This run uses the IHP SG13G2 PDK with a modified .lib file. The gates' delay, capacitance and power values were changed, so the results differ from those of the original IHP SG13G2. The other PDK files (.lef, .gds, wire RC) are unchanged.

[config.mk]
export PLATFORM = ihp-sg13g2
export DESIGN_NAME = tt_um_example_spi_pwm
export DESIGN_NICKNAME = d
export VERILOG_FILES = /design/src/rtl/tt_um_example_spi_pwm.sv
export SDC_FILE = /design/constraint.sdc
export NUM_CORES = 1
export LEC_CHECK = 0
export BUFFER_PORTS_ARGS = -buffer_cell sg13g2_buf_2
export CAP_MARGIN = 20
export CELL_PAD_IN_SITES_DETAIL_PLACEMENT = 0
export CELL_PAD_IN_SITES_GLOBAL_PLACEMENT = 1
export CORE_AREA = 35 35 165 168
export CTS_CLUSTER_DIAMETER = 30
export DETAILED_ROUTE_END_ITERATION = 10
export DIE_AREA = 0 0 200 203
export LIB_FILES = /design/modified/sg13g2_stdcell_typ_1p20V_25C.lib
export PLACE_DENSITY_LB_ADDON = 0.1
export SKIP_LAST_GASP = 1
export SLEW_MARGIN = 20
export SYNTH_ARGS = -nofsm -noshare
export SYNTH_HDL_FRONTEND = slang
export SYNTH_SLANG_ARGS = --single-unit
[constraint.sdc]
create_clock -name clk -period 2.4 [get_ports clk]
set_clock_uncertainty 0.2 [all_clocks]
set_input_delay 0.12 -clock clk [delete_from_list [all_inputs] [get_ports clk]]
set_output_delay 0.12 -clock clk [all_outputs]
set_load 0.02 [all_outputs]
[src/rtl/tt_um_example_spi_pwm.sv]
// tt_um_example_spi_pwm: SPI mode-0 write peripheral with five config registers
// driving two 8-bit output banks as static levels or a shared 8-bit PWM.
// Optional feature macro: SPI_READBACK_EN (read frames return register data
// on uio_out[7], MSB first, during the data byte).
module tt_um_example_spi_pwm #(
  parameter int unsigned CLK_DIV = 13
) (
  input  logic       clk,
  input  logic       rst_n,
  input  logic       ena,
  input  logic [7:0] ui_in,
  output logic [7:0] uo_out,
  input  logic [7:0] uio_in,
  output logic [7:0] uio_out,
  output logic [7:0] uio_oe
);

  logic        unused_ok;
  logic [2:0]  sync1_q, sync1_d, sync2_q, sync2_d;
  logic        sclk_prev_q, sclk_prev_d, ncs_prev_q, ncs_prev_d;
  logic [4:0]  bit_cnt_q, bit_cnt_d;
  logic [15:0] shift_q, shift_d;
  logic [7:0]  regs_q [5];
  logic [7:0]  regs_d [5];
  logic [15:0] pre_q, pre_d;
  logic [7:0]  cnt_q, cnt_d;
  logic        sclk_s, copi_s, ncs_s;
  logic        sclk_rise, sclk_fall, ncs_rise, ncs_fall;
  logic        pwm;
  logic [7:0]  uio_norm;
`ifdef SPI_READBACK_EN
  logic        rd_active_q, rd_active_d, cipo_q, cipo_d;
  logic [7:0]  rd_byte_q, rd_byte_d, rd_val;
`endif

  assign unused_ok = &{1'b0, ena, ui_in[7:3], uio_in};

  // Next-state logic: synchronizers, SPI shifter, register commit, PWM counter
  always_comb begin
    sync1_d     = {ui_in[2], ui_in[1], ui_in[0]};
    sync2_d     = sync1_q;
    sclk_s      = sync2_q[0];
    copi_s      = sync2_q[1];
    ncs_s       = sync2_q[2];
    sclk_prev_d = sclk_s;
    ncs_prev_d  = ncs_s;
    sclk_rise   = sclk_s & ~sclk_prev_q;
    sclk_fall   = ~sclk_s & sclk_prev_q;
    ncs_rise    = ncs_s & ~ncs_prev_q;
    ncs_fall    = ~ncs_s & ncs_prev_q;
    bit_cnt_d   = bit_cnt_q;
    shift_d     = shift_q;
    regs_d      = regs_q;
    pre_d       = pre_q;
    cnt_d       = cnt_q;

    if (ncs_fall) begin
      bit_cnt_d = '0;
      shift_d   = '0;
    end else if (!ncs_s && sclk_rise) begin
      shift_d = {shift_q[14:0], copi_s};
      // Saturate so long frames never alias back to a 16-bit count
      if (bit_cnt_q != '1) bit_cnt_d = bit_cnt_q + 5'd1;
    end

    if (ncs_rise && bit_cnt_q == 5'd16 && shift_q[15] && shift_q[14:8] < 7'd5)
      regs_d[shift_q[10:8]] = shift_q[7:0];

    // PWM timebase only advances while the bus is selected
    if (!ncs_s) begin
      if (pre_q == 16'(CLK_DIV - 1)) begin
        pre_d = '0;
        cnt_d = cnt_q + 8'd1;
      end else begin
        pre_d = pre_q + 16'd1;
      end
    end

`ifdef SPI_READBACK_EN
    rd_active_d = rd_active_q;
    cipo_d      = cipo_q;
    rd_byte_d   = rd_byte_q;
    rd_val      = '0;
    if (ncs_fall) begin
      rd_active_d = 1'b0;
      cipo_d      = 1'b0;
      rd_byte_d   = '0;
    end else if (!ncs_s && sclk_rise && bit_cnt_q == 5'd0) begin
      rd_active_d = ~copi_s;
    end else if (!ncs_s && sclk_fall) begin
      if (bit_cnt_q == 5'd8) begin
        // shift_q[6:0] holds the address once the header byte is in
        if (shift_q[6:0] < 7'd5) rd_val = regs_q[shift_q[2:0]];
        cipo_d    = rd_val[7];
        rd_byte_d = {rd_val[6:0], 1'b0};
      end else if (bit_cnt_q > 5'd8 && bit_cnt_q < 5'd16) begin
        cipo_d    = rd_byte_q[7];
        rd_byte_d = {rd_byte_q[6:0], 1'b0};
      end else begin
        cipo_d = 1'b0;
      end
    end
`endif
  end

  // State registers with synchronous active-high reset
  always_ff @(posedge clk) begin
    if (rst_n) begin
      sync1_q     <= 3'b100;
      sync2_q     <= 3'b100;
      sclk_prev_q <= 1'b0;
      ncs_prev_q  <= 1'b1;
      bit_cnt_q   <= '0;
      shift_q     <= '0;
      regs_q      <= '{default: '0};
      pre_q       <= '0;
      cnt_q       <= '0;
`ifdef SPI_READBACK_EN
      rd_active_q <= 1'b0;
      cipo_q      <= 1'b0;
      rd_byte_q   <= '0;
`endif
    end else begin
      sync1_q     <= sync1_d;
      sync2_q     <= sync2_d;
      sclk_prev_q <= sclk_prev_d;
      ncs_prev_q  <= ncs_prev_d;
      bit_cnt_q   <= bit_cnt_d;
      shift_q     <= shift_d;
      regs_q      <= regs_d;
      pre_q       <= pre_d;
      cnt_q       <= cnt_d;
`ifdef SPI_READBACK_EN
      rd_active_q <= rd_active_d;
      cipo_q      <= cipo_d;
      rd_byte_q   <= rd_byte_d;
`endif
    end
  end

  // Output mapping: enable gates either a static high or the PWM waveform
  always_comb begin
    pwm      = (regs_q[4] == 8'hFF) ? 1'b1 : (cnt_q < regs_q[4]);
    uo_out   = regs_q[0] & (~regs_q[2] | {8{pwm}});
    uio_norm = regs_q[1] & (~regs_q[3] | {8{pwm}});
    uio_oe   = 8'hFF;
    uio_out  = uio_norm;
`ifdef SPI_READBACK_EN
    if (rd_active_q && !ncs_s) uio_out[7] = cipo_q;
`endif
  end

endmodule

[ihp-sg13g2_excerpts/config.mk]
# Excerpt of ihp-sg13g2/config.mk
# A value set with ?= is a default, which the design's own settings replace.
export DONT_USE_CELLS += \
sg13g2_lgcp_1 \
sg13g2_sighold \
sg13g2_slgcp_1 \
sg13g2_dfrbp_2
export IO_PLACER_V ?= Metal2
export IO_PLACER_H ?= Metal3
export CORE_MARGIN ?= 17.5
export PLACE_DENSITY ?= 0.65
export MIN_ROUTING_LAYER    ?= Metal2
export MAX_ROUTING_LAYER    ?= Metal5
[ihp-sg13g2_excerpts/tech.lef]
# Excerpt of ihp-sg13g2/lef/sg13g2_tech.lef
LAYER Metal1
  TYPE ROUTING ;
  DIRECTION HORIZONTAL ;
  PITCH 0.42 ;
  WIDTH 0.16 ;
END Metal1
LAYER Metal2
  TYPE ROUTING ;
  DIRECTION VERTICAL ;
  PITCH 0.48 ;
  WIDTH 0.20 ;
END Metal2
LAYER Metal3
  TYPE ROUTING ;
  DIRECTION HORIZONTAL ;
  PITCH 0.42 ;
  WIDTH 0.20 ;
END Metal3
LAYER Metal4
  TYPE ROUTING ;
  DIRECTION VERTICAL ;
  PITCH 0.48 ;
  WIDTH 0.20 ;
END Metal4
LAYER Metal5
  TYPE ROUTING ;
  DIRECTION HORIZONTAL ;
  PITCH 0.42 ;
  WIDTH 0.20 ;
END Metal5
# Excerpt of ihp-sg13g2/lef/sg13g2_stdcell.lef
SITE CoreSite
  CLASS CORE ;
  SIZE 0.48 BY 3.78 ;
END CoreSite
[ihp-sg13g2_excerpts/setRC.tcl]
# Excerpt of ihp-sg13g2/setRC.tcl
# Resistance in kohm and capacitance in pF, per um of wire. Final timing uses extracted values instead.
set_layer_rc -layer Metal2 -resistance 2.53519E-03 -capacitance 1.69121E-04
set_layer_rc -layer Metal3 -resistance 1.54329E-03 -capacitance 1.82832E-04
set_layer_rc -layer Metal4 -resistance 6.31424E-04 -capacitance 1.66454E-04
set_layer_rc -layer Metal5 -resistance 6.84051E-04 -capacitance 8.57431E-05
set_wire_rc -signal -resistance 2.07259E-03 -capacitance 1.73072E-04
set_wire_rc -clock -resistance 2.48603E-03 -capacitance 1.44812E-04
[ihp-sg13g2_excerpts/modified/cells.lib]
/* Modified .lib (not the original IHP SG13G2 values) */
/* Excerpt of the modified library that the flow read. It holds, for a selection of cell families,
   the type with the most total area after synthesis. It also covers part of the worst setup path
   after synthesis. Delay tables are given for some arcs of that path, cut to the rows and columns
   near its slews and loads. Of an arc's conditions, only those that set its delay on the path are
   kept. The other tables are samples, cut to their first index points. Everything else is left out.
   */
/* /design/modified/sg13g2_stdcell_typ_1p20V_25C.lib (modified) */
library (sg13g2_stdcell_typ_1p20V_25C) {
  delay_model : table_lookup;
  capacitive_load_unit (1,pf);
  leakage_power_unit : "1pW";
  time_unit : "1ns";
  voltage_unit : "1V";
  nom_voltage : 1.2;
  power_lut_template (POWER_7x7ds1) {
    variable_1 : input_transition_time;
    variable_2 : total_output_net_capacitance;
  }
  lu_table_template (TIMING_DELAY_7x7ds1) {
    variable_1 : input_net_transition;
    variable_2 : total_output_net_capacitance;
  }
  power_lut_template (passive_POWER_7x1ds1) {
    variable_1 : input_transition_time;
  }
  cell (sg13g2_a21oi_1) {
    area : 9.072;
    cell_leakage_power : 294.206;
    pin (Y) {
      direction : "output";
      function : "!((A1*A2)+B1)";
      internal_power () {
        related_pin : "B1";
        rise_power (POWER_7x7ds1) {
          index_1 ("0.0186, 0.0966, 0.174");
          index_2 ("0.001, 0.0234, 0.039");
          values ( \
            "0.00167563, 0.00200996, 0.00197912", \
            "0.00163122, 0.00182401, 0.00185989", \
            "0.00174628, 0.00176681, 0.00181127" \
          );
        }
      }
    }
    pin (A1) {
      direction : "input";
      capacitance : 0.00394824;
    }
    pin (A2) {
      direction : "input";
      capacitance : 0.00399483;
    }
    pin (B1) {
      direction : "input";
      capacitance : 0.00377056;
    }
  }
  cell (sg13g2_a221oi_1) {
    area : 14.5152;
    pin (Y) {
      direction : "output";
      function : "!((A1*A2)+(B1*B2)+C1)";
      timing () {
        related_pin : "A1";
        timing_sense : negative_unate;
        timing_type : combinational;
        when : "(A2 * B1 * !B2 * !C1)";
        cell_rise (TIMING_DELAY_7x7ds1) {
          index_1 ("0.0186, 0.0966");
          index_2 ("0.001, 0.0234");
          values ( \
            "0.115333, 0.331938", \
            "0.145948, 0.364824" \
          );
        }
      }
      timing () {
        related_pin : "A2";
        timing_sense : negative_unate;
        timing_type : combinational;
        when : "(A1 * !B1 * !B2 * !C1)";
        cell_fall (TIMING_DELAY_7x7ds1) {
          index_1 ("0.0966, 0.174, 0.3294");
          index_2 ("0.001, 0.0234");
          values ( \
            "0.0954649, 0.208074", \
            "0.12104, 0.244161", \
            "0.159576, 0.304824" \
          );
        }
      }
      timing () {
        related_pin : "B2";
        timing_sense : negative_unate;
        timing_type : combinational;
        when : "(A1 * !A2 * B1 * !C1)";
        cell_rise (TIMING_DELAY_7x7ds1) {
          index_1 ("0.0186, 0.0966, 0.174");
          index_2 ("0.001, 0.0234");
          values ( \
            "0.115923, 0.331452", \
            "0.147168, 0.364597", \
            "0.170088, 0.393488" \
          );
        }
      }
    }
    pin (A1) {
      direction : "input";
      capacitance : 0.00388618;
    }
    pin (A2) {
      direction : "input";
      capacitance : 0.00393324;
    }
    pin (B1) {
      direction : "input";
      capacitance : 0.00383113;
    }
    pin (B2) {
      direction : "input";
      capacitance : 0.00395697;
    }
    pin (C1) {
      direction : "input";
      capacitance : 0.00374123;
    }
  }
  cell (sg13g2_and2_1) {
    area : 9.072;
    cell_leakage_power : 297.238;
    pin (X) {
      direction : "output";
      function : "(A*B)";
      timing () {
        related_pin : "A";
        timing_sense : positive_unate;
        timing_type : combinational;
        cell_rise (TIMING_DELAY_7x7ds1) {
          index_1 ("0.0186, 0.0966, 0.174");
          index_2 ("0.001, 0.0234, 0.039");
          values ( \
            "0.051712, 0.105364, 0.139452", \
            "0.07682, 0.131231, 0.16526", \
            "0.0932966, 0.148352, 0.182557" \
          );
        }
      }
    }
    pin (A) {
      direction : "input";
      capacitance : 0.00266969;
    }
    pin (B) {
      direction : "input";
      capacitance : 0.00266293;
    }
  }
  cell (sg13g2_buf_8) {
    area : 23.5872;
    cell_leakage_power : 1191.43;
    pin (X) {
      direction : "output";
      function : "A";
      timing () {
        related_pin : "A";
        timing_sense : positive_unate;
        timing_type : combinational;
        cell_rise (TIMING_DELAY_7x7ds1) {
          index_1 ("0.0186, 0.0966, 0.174");
          index_2 ("0.001, 0.1872");
          values ( \
            "0.0625748, 0.144156", \
            "0.10492, 0.187818", \
            "0.132469, 0.217567" \
          );
        }
      }
    }
    pin (A) {
      direction : "input";
      capacitance : 0.0102789;
    }
  }
  cell (sg13g2_dfrbpq_1) {
    area : 48.9888;
    cell_leakage_power : 980.191;
    pin (Q) {
      direction : "output";
      function : "IQ";
      timing () {
        related_pin : "CLK";
        timing_sense : non_unate;
        timing_type : rising_edge;
        cell_rise (TIMING_DELAY_7x7ds1) {
          index_1 ("0.0186, 0.0966");
          index_2 ("0.001, 0.0234");
          values ( \
            "0.134428, 0.190538", \
            "0.166739, 0.223344" \
          );
        }
      }
    }
    pin (CLK) {
      direction : "input";
      capacitance : 0.00382216;
      internal_power () {
        rise_power (passive_POWER_7x1ds1) {
          index_1 ("0.0186, 0.0966, 0.174");
          values ( \
            "0.0109363, 0.0105539, 0.01058" \
          );
        }
      }
    }
    pin (D) {
      direction : "input";
      capacitance : 0.00195908;
    }
    pin (RESET_B) {
      direction : "input";
      capacitance : 0.00701959;
    }
    ff (IQ,IQN) {
      clear : "RESET_B'";
      clocked_on : "CLK";
      next_state : "D";
    }
  }
  cell (sg13g2_inv_1) {
    area : 5.4432;
    cell_leakage_power : 146.167;
    pin (Y) {
      direction : "output";
      function : "!(A)";
      timing () {
        related_pin : "A";
        timing_sense : negative_unate;
        timing_type : combinational;
        cell_rise (TIMING_DELAY_7x7ds1) {
          index_1 ("0.0186, 0.0966");
          index_2 ("0.001, 0.0234");
          values ( \
            "0.0195365, 0.0806521", \
            "0.0378417, 0.12101" \
          );
        }
      }
    }
    pin (A) {
      direction : "input";
      capacitance : 0.00352696;
    }
  }
  cell (sg13g2_mux2_1) {
    area : 18.144;
    cell_leakage_power : 706.993;
    pin (X) {
      direction : "output";
      function : "(!S*A0)+(S*A1)";
      timing () {
        related_pin : "A0";
        timing_sense : positive_unate;
        timing_type : combinational;
        cell_rise (TIMING_DELAY_7x7ds1) {
          index_1 ("0.0186, 0.0966, 0.174");
          index_2 ("0.001, 0.0234");
          values ( \
            "0.06221, 0.117818", \
            "0.0901744, 0.146045", \
            "0.109204, 0.165778" \
          );
        }
      }
    }
    pin (A0) {
      direction : "input";
      capacitance : 0.00278055;
    }
    pin (A1) {
      direction : "input";
      capacitance : 0.00288461;
    }
    pin (S) {
      direction : "input";
      capacitance : 0.00505031;
    }
  }
  cell (sg13g2_nand2_1) {
    area : 7.2576;
    cell_leakage_power : 157.616;
    pin (Y) {
      direction : "output";
      function : "!(A*B)";
      internal_power () {
        related_pin : "B";
        rise_power (POWER_7x7ds1) {
          index_1 ("0.0186, 0.0966");
          index_2 ("0.001, 0.0234");
          values ( \
            "0.00132352, 0.00142363", \
            "0.00122002, 0.00133127" \
          );
        }
      }
    }
    pin (A) {
      direction : "input";
      capacitance : 0.0041846;
    }
    pin (B) {
      direction : "input";
      capacitance : 0.00431827;
    }
  }
  cell (sg13g2_nand2b_2) {
    area : 14.5152;
    pin (Y) {
      direction : "output";
      function : "!(!A_N*B)";
      timing () {
        related_pin : "B";
        timing_sense : negative_unate;
        timing_type : combinational;
        cell_fall (TIMING_DELAY_7x7ds1) {
          index_1 ("0.0186, 0.0966, 0.174");
          index_2 ("0.001, 0.0468, 0.078");
          values ( \
            "0.0241969, 0.113604, 0.17232", \
            "0.0427226, 0.149931, 0.209309", \
            "0.0530142, 0.181504, 0.244498" \
          );
        }
      }
    }
    pin (A_N) {
      direction : "input";
      capacitance : 0.00318954;
    }
    pin (B) {
      direction : "input";
      capacitance : 0.00814271;
    }
  }
  cell (sg13g2_nor2_1) {
    area : 7.2576;
    cell_leakage_power : 111.117;
    pin (Y) {
      direction : "output";
      function : "!(A+B)";
      timing () {
        related_pin : "A";
        timing_sense : negative_unate;
        timing_type : combinational;
        cell_rise (TIMING_DELAY_7x7ds1) {
          index_1 ("0.0186, 0.0966");
          index_2 ("0.001, 0.0234");
          values ( \
            "0.030622, 0.126229", \
            "0.0478957, 0.148949" \
          );
        }
      }
    }
    pin (A) {
      direction : "input";
      capacitance : 0.00392248;
    }
    pin (B) {
      direction : "input";
      capacitance : 0.00376559;
    }
  }
  cell (sg13g2_o21ai_1) {
    area : 9.072;
    cell_leakage_power : 193.759;
    pin (Y) {
      direction : "output";
      function : "!((A1+A2)*B1)";
      timing () {
        related_pin : "A1";
        timing_sense : negative_unate;
        timing_type : combinational;
        cell_rise (TIMING_DELAY_7x7ds1) {
          index_1 ("0.0186, 0.0966, 0.174");
          index_2 ("0.001, 0.0234, 0.039");
          values ( \
            "0.0581521, 0.194555, 0.287956", \
            "0.082953, 0.222748, 0.316395", \
            "0.0990791, 0.246876, 0.340865" \
          );
        }
      }
    }
    pin (A1) {
      direction : "input";
      capacitance : 0.00384357;
    }
    pin (A2) {
      direction : "input";
      capacitance : 0.00380828;
    }
    pin (B1) {
      direction : "input";
      capacitance : 0.00365898;
    }
  }
  cell (sg13g2_or2_1) {
    area : 9.072;
    cell_leakage_power : 315.961;
    pin (X) {
      direction : "output";
      function : "(A+B)";
      timing () {
        related_pin : "A";
        timing_sense : positive_unate;
        timing_type : combinational;
        cell_rise (TIMING_DELAY_7x7ds1) {
          index_1 ("0.0186, 0.0966");
          index_2 ("0.001, 0.0234, 0.039");
          values ( \
            "0.0518574, 0.112554, 0.152512", \
            "0.086048, 0.147226, 0.187233" \
          );
        }
      }
    }
    pin (A) {
      direction : "input";
      capacitance : 0.00283906;
    }
    pin (B) {
      direction : "input";
      capacitance : 0.00264169;
    }
  }
  cell (sg13g2_tiehi) {
    area : 7.2576;
    cell_leakage_power : 112.648;
    pin (L_HI) {
      direction : "output";
      function : "1";
    }
  }
  cell (sg13g2_xnor2_1) {
    area : 14.5152;
    cell_leakage_power : 391.482;
    pin (Y) {
      direction : "output";
      function : "!(A^B)";
      timing () {
        related_pin : "A";
        timing_sense : non_unate;
        timing_type : combinational;
        cell_rise (TIMING_DELAY_7x7ds1) {
          index_1 ("0.0186, 0.0966, 0.174");
          index_2 ("0.001, 0.0234, 0.039");
          values ( \
            "0.0663632, 0.227426, 0.337143", \
            "0.0999641, 0.266671, 0.376832", \
            "0.120838, 0.300568, 0.41168" \
          );
        }
      }
    }
    pin (A) {
      direction : "input";
      capacitance : 0.00601532;
    }
    pin (B) {
      direction : "input";
      capacitance : 0.00544449;
    }
  }
}
# results with the modified .lib
The excerpt's cells in the synthesized netlist
- instances and area (cell ; count ; area of all instances (um2)):
    dfrbpq_1 ; 93 ; 4556.0
    a21oi_1 ; 55 ; 499.0
    nand2_1 ; 64 ; 464.5
    buf_8 ; 10 ; 235.9
    nor2_1 ; 27 ; 196.0
    xnor2_1 ; 13 ; 188.7
    inv_1 ; 31 ; 168.7
    mux2_1 ; 9 ; 163.3
    and2_1 ; 5 ; 45.4
    or2_1 ; 5 ; 45.4
    a221oi_1 ; 3 ; 43.5
    o21ai_1 ; 3 ; 27.2
    nand2b_2 ; 1 ; 14.5
    tiehi ; 1 ; 7.3
    types not in the excerpt (19) ; 179 ; 1915.9
    all cells ; 499 ; 8571.2

Cell delays on the worst setup path before layout
Ideal clock, no wire load.
- kind: reg-to-output
- launch clock arrival: 0.0000 ns
- arcs (cell ; pins ; transitions ; input transition (ns) ; output load (pF) ; cell delay (ns) ; arrival at the output (ns)):
    dfrbpq_1 ; CLK->Q ; rise->rise ; 0.0000 ; 0.0104 ; 0.1504 ; 0.1504
    buf_8 ; A->X ; rise->rise ; 0.0460 ; 0.0303 ; 0.0903 ; 0.2407
    nand2b_2 ; B->Y ; rise->fall ; 0.0333 ; 0.0074 ; 0.0407 ; 0.2814
    a221oi_1 ; B2->Y ; fall->rise ; 0.0340 ; 0.0040 ; 0.1510 ; 0.4324
    a221oi_1 ; A2->Y ; rise->fall ; 0.1296 ; 0.0039 ; 0.1216 ; 0.5540
    a221oi_1 ; A1->Y ; fall->rise ; 0.0883 ; 0.0032 ; 0.1641 ; 0.7181
    buf_2 ; A->X ; rise->rise ; 0.1192 ; 0.0348 ; 0.1718 ; 0.8900
    buf_8 ; A->X ; rise->rise ; 0.0924 ; 0.0406 ; 0.1202 ; 1.0102
    a21oi_1 ; A2->Y ; rise->fall ; 0.0409 ; 0.0200 ; 0.1449 ; 1.1551
- arrival time: 1.1551 ns
- data required time: 2.0800 ns
- slack: 0.9249 ns

# results with the modified .lib
==> run metrics <==
result of the run complete, but fails checks; violations in the final reports fanout limit; clock edge transition at the registers on the reported setup and hold paths 0.05 ns; portion of the clock cycle consumed by the worst path in the final layout 0.884; die span in x 200 um; number of instances in the synthesized netlist 499; power share of the combinational group 0.023; endpoint of the worst register-to-register path regs_q[34]$_SDFFE_PP0P_; slew at the pin with the worst max-slew slack 0.392 ns; critical path startpoint cnt_q[4]$_SDFFE_PP0P_; number of slew-limit violations in the final report 0; clock latency at the later pin of the worst-skew pair 0.42 ns; number of stages on the worst setup path 8; class of the worst hold path reg2reg; antenna diode instance count 0; buffer type at the clock tree root sg13g2_buf_4; Psw 0.515 mW; Die Y-Extent 203 um; First DRT Iteration DRCs 123; worst path buffer plus inverter count 3; synthesis-to-layout area growth 12.8%; final cell count without fillers 632; number of port buffers 20; final wirelength 13.2 mm; unrepaired setup endpoints after global routing no; maximum number of pins on one net before global-route repair 17; initial antenna violation count 0; cell accounting for the most synthesized area sg13g2_dfrbpq_1; slowest cell on the critical path sg13g2_dfrbpq_1; Detailed Place HPWL 10.1 mm; number of max-fanout violations in the final report 1; Post-Place Cells 604; layout net count 650; sort of element at the start of the critical path register; total clock sinks 93; terminating pin of the worst hold path sync2_q[1]$_SDFF_PP0_; cell area reported after detailed placement 9140 um^2; largest delay contributor family on the critical path compound AO/OA/AOI/OAI gates; Max Clk Rate 0.472 GHz; final weighted congestion in routability-driven placement 0.478; I/O pin total 43; Yosys cell types 33; Resized Gates After CTS 0; Setup Crit Path Kind reg2out; r2r worst-path depth 7; maximum level of the CTS H-tree 4; switch share 0.165; Reg-to-Reg Start bit_cnt_q[0]$_SDFFE_PP0P_; leading cell type in the layout, fill and taps excluded sg13g2_tiehi; Primary FF master, synth sg13g2_dfrbpq_1; global router's overall resource usage 0.0451; Critical Path AT 1.80 ns; Critical Path Max Stage Delay 0.24 ns; Total Negative Setup Slacks 0 ns; number of detailed-routing iterations run before antenna repair 4; number of remaining DRC errors 0; instance count along the most critical hold path 1; core area 16700 um^2; kind of end point of the critical path output pin; vias per cell 5.27; Synth warnings 1; leading post-synthesis cells by cell area sg13g2_dfrbpq_1, sg13g2_a21oi_1, sg13g2_nand2_1; Static Leak 916 nW; total gr overflow 0; number of endpoints with negative hold slack in the final report 0; post-synthesis register bit count 93; Req. time, crit path 2.08 ns; Well-Tap Cells 0; Clk network pwr share 0.315; detail-routed net length per standard cell 20.9 um; total setup violations reported at the end of the flow 0; top library cells by usage in the layout, fill and taps aside sg13g2_tiehi, sg13g2_dfrbpq_1, sg13g2_nand2_1, sg13g2_a21oi_1, sg13g2_nand2b_1; final design instance area without fill 9670 um^2; internal power summed over all cells 2.61 mW; layout cell share with drive strength beyond 1 0.111; Max transition margin 0.844; Num CTS Buffers 17; number of standard-cell rows in the floorplan 34; hold path startpoint sync1_q[1]$_SDFF_PP0_; max-cap violation count 0; mean cell area of the mapped netlist 17.2 um^2; count of vias placed by the detailed router 3329; initial core utilization 0.515; share of the synthesized area in the top cell type 0.532; DIE AREA 40600 um^2; R2R Setup Slk 0.65 ns; clock tree from TritonCTS done; areal power density over the cells 324 nW/um^2; Layout Utilization 0.581; via count of the first global-routing pass 3437; IR Drop Worst-Case VDD 4760 uV; minimum clock period 2.12 ns; area of the mapped netlist 8570 um^2; buffers from clock root to sink, at most 2; register share of total power 0.662; highest fanout seen on the critical path 8; first-pass GRT wire length 21.4 mm; Post-DRT Antenna Nets 0; sequential cell area fraction in the yosys report 0.532; Critical Path, Cell by Cell nand2b_2 > a221oi_1 > a221oi_1 > a221oi_1 > buf_2 > buf_2 > a21oi_1 > buf_2
sequential cells by signal, summed over array words and instances, names as in the netlist:
signal       count
sync1_q          3
ncs_prev_q       1
pre_q           16
bit_cnt_q        5
regs_q          40
sclk_prev_q      1
shift_q         16
cnt_q            8
sync2_q          3
cells in the mapped netlist, types with 10 or more instances:
cell / instances
sg13g2_a21oi_1: 55
sg13g2_a21oi_2: 13
sg13g2_buf_1: 25
sg13g2_buf_8: 10
sg13g2_dfrbpq_1: 93
sg13g2_inv_1: 31
sg13g2_nand2_1: 64
sg13g2_nand2b_1: 38
sg13g2_nor2_1: 27
sg13g2_nor2b_1: 19
sg13g2_nor3_1: 10
sg13g2_xnor2_1: 13
power by group through the flow:
stage / Sequential [mW] / Clock [mW] / Combinational [mW]
5_1_grt: 2.07 / 1.07 / 0.0815
3_3_place_gp: 2.10 / 0 / 0.0607
6_report: 2.07 / 0.985 / 0.0716
2_1_floorplan: 2.10 / 0 / 0.0553
4_1_cts: 2.07 / 1.01 / 0.0685
3_5_place_dp: 2.10 / 0 / 0.0613
worst max path at each step:
| stage | endpoint | slack (ns) |
|---|---|---|
| 2_1_floorplan | uio_out[0] | 0.92 |
| 3_3_place_gp | uio_out[1] | 0.47 |
| 3_5_place_dp | uio_out[3] | 0.47 |
| 4_1_cts | uio_out[5] | 0.02 |
| 5_1_grt | uio_out[5] | 0.14 |
| 6_report | uio_out[3] | 0.28 |
final cells by class:
class                      count  area [um^2]
clock buffer                  17          392
clock inverter                 3         16.3
fill                         908         6980
inverter                      31          169
multi-input combinational    326         3260
sequential                    93         4560
tie                          101          733
timing repair buffer          61          546
cell families after synthesis:
kind of cell    count (synthesis)  share of synthesized area
simple gates                  218                      0.232
flops                          93                      0.532
buf+inv                        79                     0.0872
compound gates                 77                     0.0925
xor+xnor                       22                     0.0373
mux                             9                     0.0191
other cells                     1                   0.000847
per-layer routing:
layer   vias to the layer above  track usage  wire length (um)
Metal2                     1424        0.115              7670
Metal4                        0            0               231
Metal5                        -            0                 0
Metal3                       46       0.0696              5340
Metal1                     1859            -                 -
stage by stage:
stage / worst slack [ns] / hold WS, ns / total power, mW
global placement: 0.468 / 0.00814 / 2.16
detailed placement: 0.469 / 0.00889 / 2.16
floorplan: 0.925 / -0.00935 / 2.15
CTS: 0.0153 / 0.0215 / 3.15
finish: 0.279 / 0.0163 / 3.13
global route: 0.142 / 0.0319 / 3.22
timing repair:
action / CTS / global route
hold endpoints to repair: 28 / 0
hold buffers: 7 / 0
setup buffers: 0 / 1
setup endpoints to repair: 0 / 8
Note: power is estimated with default switching activity, not from simulation.
